### src/rtl/polar_piso_buf_if.sv
// Handshake bundle for the polar encoder PISO buffer: parallel load side,
// serial output side and occupancy status.
interface polar_piso_buf_if #(
  parameter int N = 1024
);
  logic         in_valid;
  logic         in_ready;
  logic [N-1:0] in_data;
  logic         out_valid;
  logic         out_ready;
  logic         out_bit;
  logic         out_sop;
  logic         out_eop;
  logic [1:0]   level;
  logic         empty;
  logic         full;

  // Producer/consumer side: offers codewords, accepts serial bits.
  modport master (
    output in_valid, in_data, out_ready,
    input  in_ready, out_valid, out_bit, out_sop, out_eop, level, empty, full
  );

  // Buffer side.
  modport slave (
    input  in_valid, in_data, out_ready,
    output in_ready, out_valid, out_bit, out_sop, out_eop, level, empty, full
  );
endinterface

### src/rtl/polar_piso_buf.sv
// Ping-pong parallel-in/serial-out buffer. Two N-bit slots: one shifts out
// while the other is refilled, so back-to-back frames stream without gaps.
// All outputs decode registered state; in_ready never depends on out_ready.
module polar_piso_buf #(
  parameter int N         = 1024,
  parameter bit MSB_FIRST = 1'b0
) (
  input  logic             clk,
  input  logic             reset,
  polar_piso_buf_if.slave  bus
);
  localparam int CNT_W = $clog2(N);
  localparam logic [CNT_W-1:0] LAST_IDX = CNT_W'(N - 1);

  logic [N-1:0]     slot_q [2];
  logic [1:0]       vld_q, vld_d;
  logic             wsel_q, wsel_d;
  logic             rsel_q, rsel_d;
  logic [CNT_W-1:0] cnt_q, cnt_d;

  logic             load;
  logic             beat;
  logic             last;
  logic [CNT_W-1:0] idx;

  assign bus.in_ready  = ~vld_q[wsel_q];
  assign bus.out_valid = vld_q[rsel_q];

  assign load = bus.in_valid & ~vld_q[wsel_q];
  assign beat = vld_q[rsel_q] & bus.out_ready;
  assign last = (cnt_q == LAST_IDX);

  // Bit order is fixed at elaboration; the counter always runs upward.
  assign idx = MSB_FIRST ? (LAST_IDX - cnt_q) : cnt_q;

  assign bus.out_bit = vld_q[rsel_q] ? slot_q[rsel_q][idx] : 1'b0;
  assign bus.out_sop = vld_q[rsel_q] & (cnt_q == '0);
  assign bus.out_eop = vld_q[rsel_q] & last;

  assign bus.level = {1'b0, vld_q[0]} + {1'b0, vld_q[1]};
  assign bus.empty = (vld_q == 2'b00);
  assign bus.full  = (vld_q == 2'b11);

  // Next-state: a load and a final beat always target different slots
  // (load needs vld[wsel]=0, beat needs vld[rsel]=1), so both may apply.
  always_comb begin
    vld_d  = vld_q;
    wsel_d = wsel_q;
    rsel_d = rsel_q;
    cnt_d  = cnt_q;
    if (beat) begin
      if (last) begin
        cnt_d         = '0;
        vld_d[rsel_q] = 1'b0;
        rsel_d        = ~rsel_q;
      end else begin
        cnt_d = cnt_q + 1'b1;
      end
    end
    if (load) begin
      vld_d[wsel_q] = 1'b1;
      wsel_d        = ~wsel_q;
    end
  end

  // Control state; reset drops both queued and in-flight frames.
  always_ff @(posedge clk) begin
    if (reset) begin
      vld_q  <= 2'b00;
      wsel_q <= 1'b0;
      rsel_q <= 1'b0;
      cnt_q  <= '0;
    end else begin
      vld_q  <= vld_d;
      wsel_q <= wsel_d;
      rsel_q <= rsel_d;
      cnt_q  <= cnt_d;
    end
  end

  // Slot storage is data only: captured on a transfer, never cleared.
  always_ff @(posedge clk) begin
    if (load && !reset) begin
      slot_q[wsel_q] <= bus.in_data;
    end
  end
endmodule
### src/flat_wrapper.sv
// flat-port wrapper written by rule: the top's interface ports become plain ports
module polar_piso_buf_flat 
#(
  parameter int N         = 1024,
  parameter bit MSB_FIRST = 1'b0
)
  (clk, reset, bus_in_valid, bus_in_data, bus_out_ready, bus_in_ready, bus_out_valid, bus_out_bit, bus_out_sop, bus_out_eop, bus_level, bus_empty, bus_full);
  polar_piso_buf_if #(.N(N)) bus_i ();
  input  logic clk;
  input  logic reset;
  input wire logic [$bits(bus_i.in_valid)-1:0] bus_in_valid;
  input wire logic [$bits(bus_i.in_data)-1:0] bus_in_data;
  input wire logic [$bits(bus_i.out_ready)-1:0] bus_out_ready;
  output wire logic [$bits(bus_i.in_ready)-1:0] bus_in_ready;
  output wire logic [$bits(bus_i.out_valid)-1:0] bus_out_valid;
  output wire logic [$bits(bus_i.out_bit)-1:0] bus_out_bit;
  output wire logic [$bits(bus_i.out_sop)-1:0] bus_out_sop;
  output wire logic [$bits(bus_i.out_eop)-1:0] bus_out_eop;
  output wire logic [$bits(bus_i.level)-1:0] bus_level;
  output wire logic [$bits(bus_i.empty)-1:0] bus_empty;
  output wire logic [$bits(bus_i.full)-1:0] bus_full;
  assign bus_i.in_valid = bus_in_valid;
  assign bus_i.in_data = bus_in_data;
  assign bus_i.out_ready = bus_out_ready;
  assign bus_in_ready = bus_i.in_ready;
  assign bus_out_valid = bus_i.out_valid;
  assign bus_out_bit = bus_i.out_bit;
  assign bus_out_sop = bus_i.out_sop;
  assign bus_out_eop = bus_i.out_eop;
  assign bus_level = bus_i.level;
  assign bus_empty = bus_i.empty;
  assign bus_full = bus_i.full;
  polar_piso_buf #(.N(N), .MSB_FIRST(MSB_FIRST)) u_core (.clk(clk), .reset(reset), .bus(bus_i));
endmodule
### config.mk
export PLATFORM = asap7
export DESIGN_NAME = polar_piso_buf_flat
export DESIGN_NICKNAME = d
export VERILOG_FILES = /design/src/rtl/polar_piso_buf_if.sv /design/src/rtl/polar_piso_buf.sv /design/src/flat_wrapper.sv
export SDC_FILE = /design/constraint.sdc
export NUM_CORES = 2
export LEC_CHECK = 0
export ABC_AREA = 1
export BUFFER_PORTS_ARGS = -buffer_cell BUFx4_ASAP7_75t_R
export CORE_AREA = 1 1 64.4 64.6
export CORNER = WC
export DETAILED_ROUTE_END_ITERATION = 8
export DIE_AREA = 0 0 65.4 65.6
export PLACE_DENSITY = 0.54
export SLEW_MARGIN = 20
export SYNTH_ARGS = -nofsm -noshare
export SYNTH_HDL_FRONTEND = slang
export SYNTH_SLANG_ARGS = --single-unit
### constraint.sdc
# times in ps, capacitances in fF
create_clock -name clk -period 685 [get_ports clk]
set_input_delay 34.25 -clock clk [delete_from_list [all_inputs] [get_ports clk]]
set_output_delay 34.25 -clock clk [all_outputs]
set_load 1 [all_outputs]
==> summary.md <==
| Metric | Value |
|---|---|
| Post-synthesis area per instance | `0.1308 sq um` |
| CTS tree | `done` |
| Failing checks | `hold timing, setup timing` |
| Global route total overflow | `0` |
| Critical path peak fanout | `15` |
| Max-slew headroom | `27.59%` |
| Gr usage total | `12.16%` |
| DR vias | `128.3k` |
| M3 Wirelength | `24.24 mm` |
| Setup violations, final | `1` |
| I/O pin total | `1,037` |
| Worst-margin pin slew | `231.7 ps` |
| Async set-reset flop share out of synthesis | `0%` |
| Drt drc | `0` |
| CTS sink cnt | `2,063` |
| FP Rows | `235` |
| Final Util | `49.87%` |
| Total die area | `0.004290 sq mm` |
| Floorplan core area | `0.004019 sq mm` |
| Vias/cell | `7.143` |
| CP cell instances | `BUFx12f -> BUFx12f -> BUFx6f -> BUFx5 -> AO21x1 -> OA21x2 -> AND2x2 -> NOR2x1 -> OAI21x1 -> NAND3x1 -> NOR2x1 -> NOR2x1 -> NOR2x2 -> NOR2x2 -> NOR2x1 -> NOR2x2 -> BUFx6f` |
| Final slew viol count | `0` |
| Leak pwr | `25,550 nW` |
| Final Cycle Share | `134.2%` |
| Final min period | `919.3 ps` |
| Root buffer cell | `BUFx16f` |
| Routed length on M2 | `18.39 mm` |
| Antenna viol nets, final | `0` |
| TritonRoute pass-1 iters | `4` |
| Critical path type | `flop to output port` |
| Startpoint Class | `flop` |
| Sequential fraction of the synthesis area | `42.93%` |
| Fill cell count | `18.09k` |
| Drt wl/cell | `2.729 um` |
| DIE WIDTH | `65.40 um` |
| Yosys top cell area share | `42.93%` |
| Reg clk slew, reported paths | `23 ps` |
| Buffers on Ports | `1,036` |
| Initial Util | `34.87%` |
| Synthesis-to-layout area growth | `43.02%` |
| Vias in the first global route | `102.7k` |
| DP HPWL | `31.65 mm` |
| Setup slack after layout | `-234.3 ps` |
| RePlAce Congestion | `0.5897` |
| CP top delay family | `simple AND/OR/NAND/NOR gates` |
| Most used DFF post-synth | `DFFHQNx1` |
| Routed M4 length | `5.019 mm` |
| Status | `finished, violations left` |
| Setup WS pre-CTS | `-112.4 ps` |
| Post-synthesis register bit count | `2,063` |
| Total power | `11.45 mW` |
| Die Y | `65.60 um` |
| Hold Crit Class | `primary input to flop` |
| Commonest non-fill, non-tap cells in the layout | `5,741 x BUFx2, 2,754 x AO21x1, 2,332 x NOR2x1` |
| Global-route wire length before repair | `64.46 mm` |
| CP required | `651 ps` |
| Worst path slowest cell | `DFFHQNx3` |
| VDD IR max | `3.145 mV` |
| TritonCTS Buffers | `124` |
| Setup TNS | `-234.3 ps` |
| Most common cell after layout, fill and taps aside | `BUFx2` |
| Distinct cells, synth | `36` |
| Final hold viol count | `306` |
| Synth Net Count | `11.74k` |
| DRT iter0 DRCs | `2,329` |
| ANT cells | `0` |
| Critical path's most frequent cell | `NOR2x1` |
| Number of synthesis warnings | `1` |
| DRT Wirelength | `49.00 mm` |
| Fmax | `1.088 GHz` |
| Area leader, netlist | `DFFHQNx1` |
| Worst path max stage delay | `118 ps` |
| Hold_ws | `-87.55 ps` |
| Worst path bufs/invs | `5` |
| H-tree depth | `3` |
| Nets@finish | `18.18k` |
| Crit end category | `output port` |
| WP data arrival | `885 ps` |
| Clk buf depth | `4` |
| Worst clock skew | `14.69 ps` |
| Pin count of the biggest net entering global routing | `67` |
| Post-Syn Instances | `10.71k` |
| Clock Latency Late Sink | `173 ps` |
| RSZ-0062 raised after global routing | `true` |
| Max cap viols | `0` |
| Synth Cell Area | `0.001401 sq mm` |
| Synth area leaders | `DFFHQNx1 43%, AO21x1 17%, NOR2x1 15%` |
| Pwr dens | `5711 mW/mm^2` |
| Share of layout cells above drive strength 1 | `47.08%` |
## final timing paths
kind                                                      start                               to  slack (ps)  depth (start not counted)
worst max-delay path                                       flop                      bus_out_bit        -234                         17
worst min-delay path                           bus_in_data[728]  u_core.slot_q[1][728]$_DFFE_PP_         -88                          2
worst max register to register       u_core.vld_q[1]$_SDFF_PP0_  u_core.slot_q[1][583]$_DFFE_PP_          87                          9
worst min register to register  u_core.slot_q[1][377]$_DFFE_PP_  u_core.slot_q[1][377]$_DFFE_PP_         106                          2
## worst reg2reg max path: stages (launching register included)
cell	delay [ps]
DFFHQNx1	106
INVx1	34
NOR2x1	31
AND2x6	72
BUFx16f	71
BUFx2	83
BUFx5	82
NOR2x1	40
AO21x1	37
BUFx2	29
## repair_timing
item | in CTS | in global routing
gates resized for setup | 64 | 21
setup buffers | 14 | 2
endpoints found under the hold margin | 2063 | 1381
pin swaps | 13 | 18
gates cloned | 5 | 0
hold buffers | 2495 | 2994
endpoints found under the setup margin | 2 | 2
## state kept, by name (all words and copies together) (netlist names), named ones only
register,flops
u_core.wsel_q,1
u_core.cnt_q,10
u_core.vld_q,2
u_core.slot_q,2048
u_core.rsel_q,1
## final cells by class
class	count	area [sq um]	share of cell area, %
sequential	2063	601.8	30.02
clock inverter	32	4.068	0.2030
timing repair buffer	7212	584.8	29.18
inverter	184	8.704	0.4343
tap	707	20.62	1.029
clock buffer	192	64.53	3.220
timing repair inverter	2	0.4082	0.02037
multi-input combinational	7563	719.4	35.89
## cell families after synthesis
logic type,synth area share (%)
AO/OA/AOI/OAI,32.22
buffers and inverters,5.762
flip-flops,42.93
AND/OR/NAND/NOR,19.09
## routing by layer
layer | track usage (%) | share of wire (%) | up-vias
M1 | - | - | 48751
M2 | 29.10 | 38 | 70402
M3 | 24.59 | 49 | 8019
M4 | 3.436 | 10 | 1071
M5 | 2.035 | 2.8 | 10
M6 | 0.03149 | 0.0061 | 2
M7 | 0 | 0.0082 | -
## synthesized netlist by cell type (3+ instances only)
cell,count
OA22x2,17
BUFx3,162
AOI211x1,100
AOI21x1,681
NAND2x1,256
NOR2x2,3
OR2x2,94
AND2x2,317
BUFx4f,20
AND3x1,16
BUFx6f,15
OA21x2,224
BUFx4,23
AOI221x1,12
NOR2x1,2335
OR3x1,3
BUFx12f,6
INVx1,178
AO21x1,2754
NAND3x1,12
BUFx2,658
DFFHQNx1,2063
OAI22x1,19
OAI21x1,707
BUFx5,17
INVx2,4
## per-stage QoR
stage / instance area (sq um) / cells
after CTS: 1784 / 14956
after global placement: 1528 / 12218
after global routing: 2004 / 17955
final: 2004 / 17955
after floorplan: 1401 / 10711
after detailed placement: 1528 / 12218
## power by group
part,total (mW),internal (mW),switching [mW]
Combinational,3.49,2.14,1.33
Sequential,5.23,4.50,0.726
Clock,2.72,1.67,1.05
Total,11.4,8.31,3.11
Power figures use the tool's default switching activity.
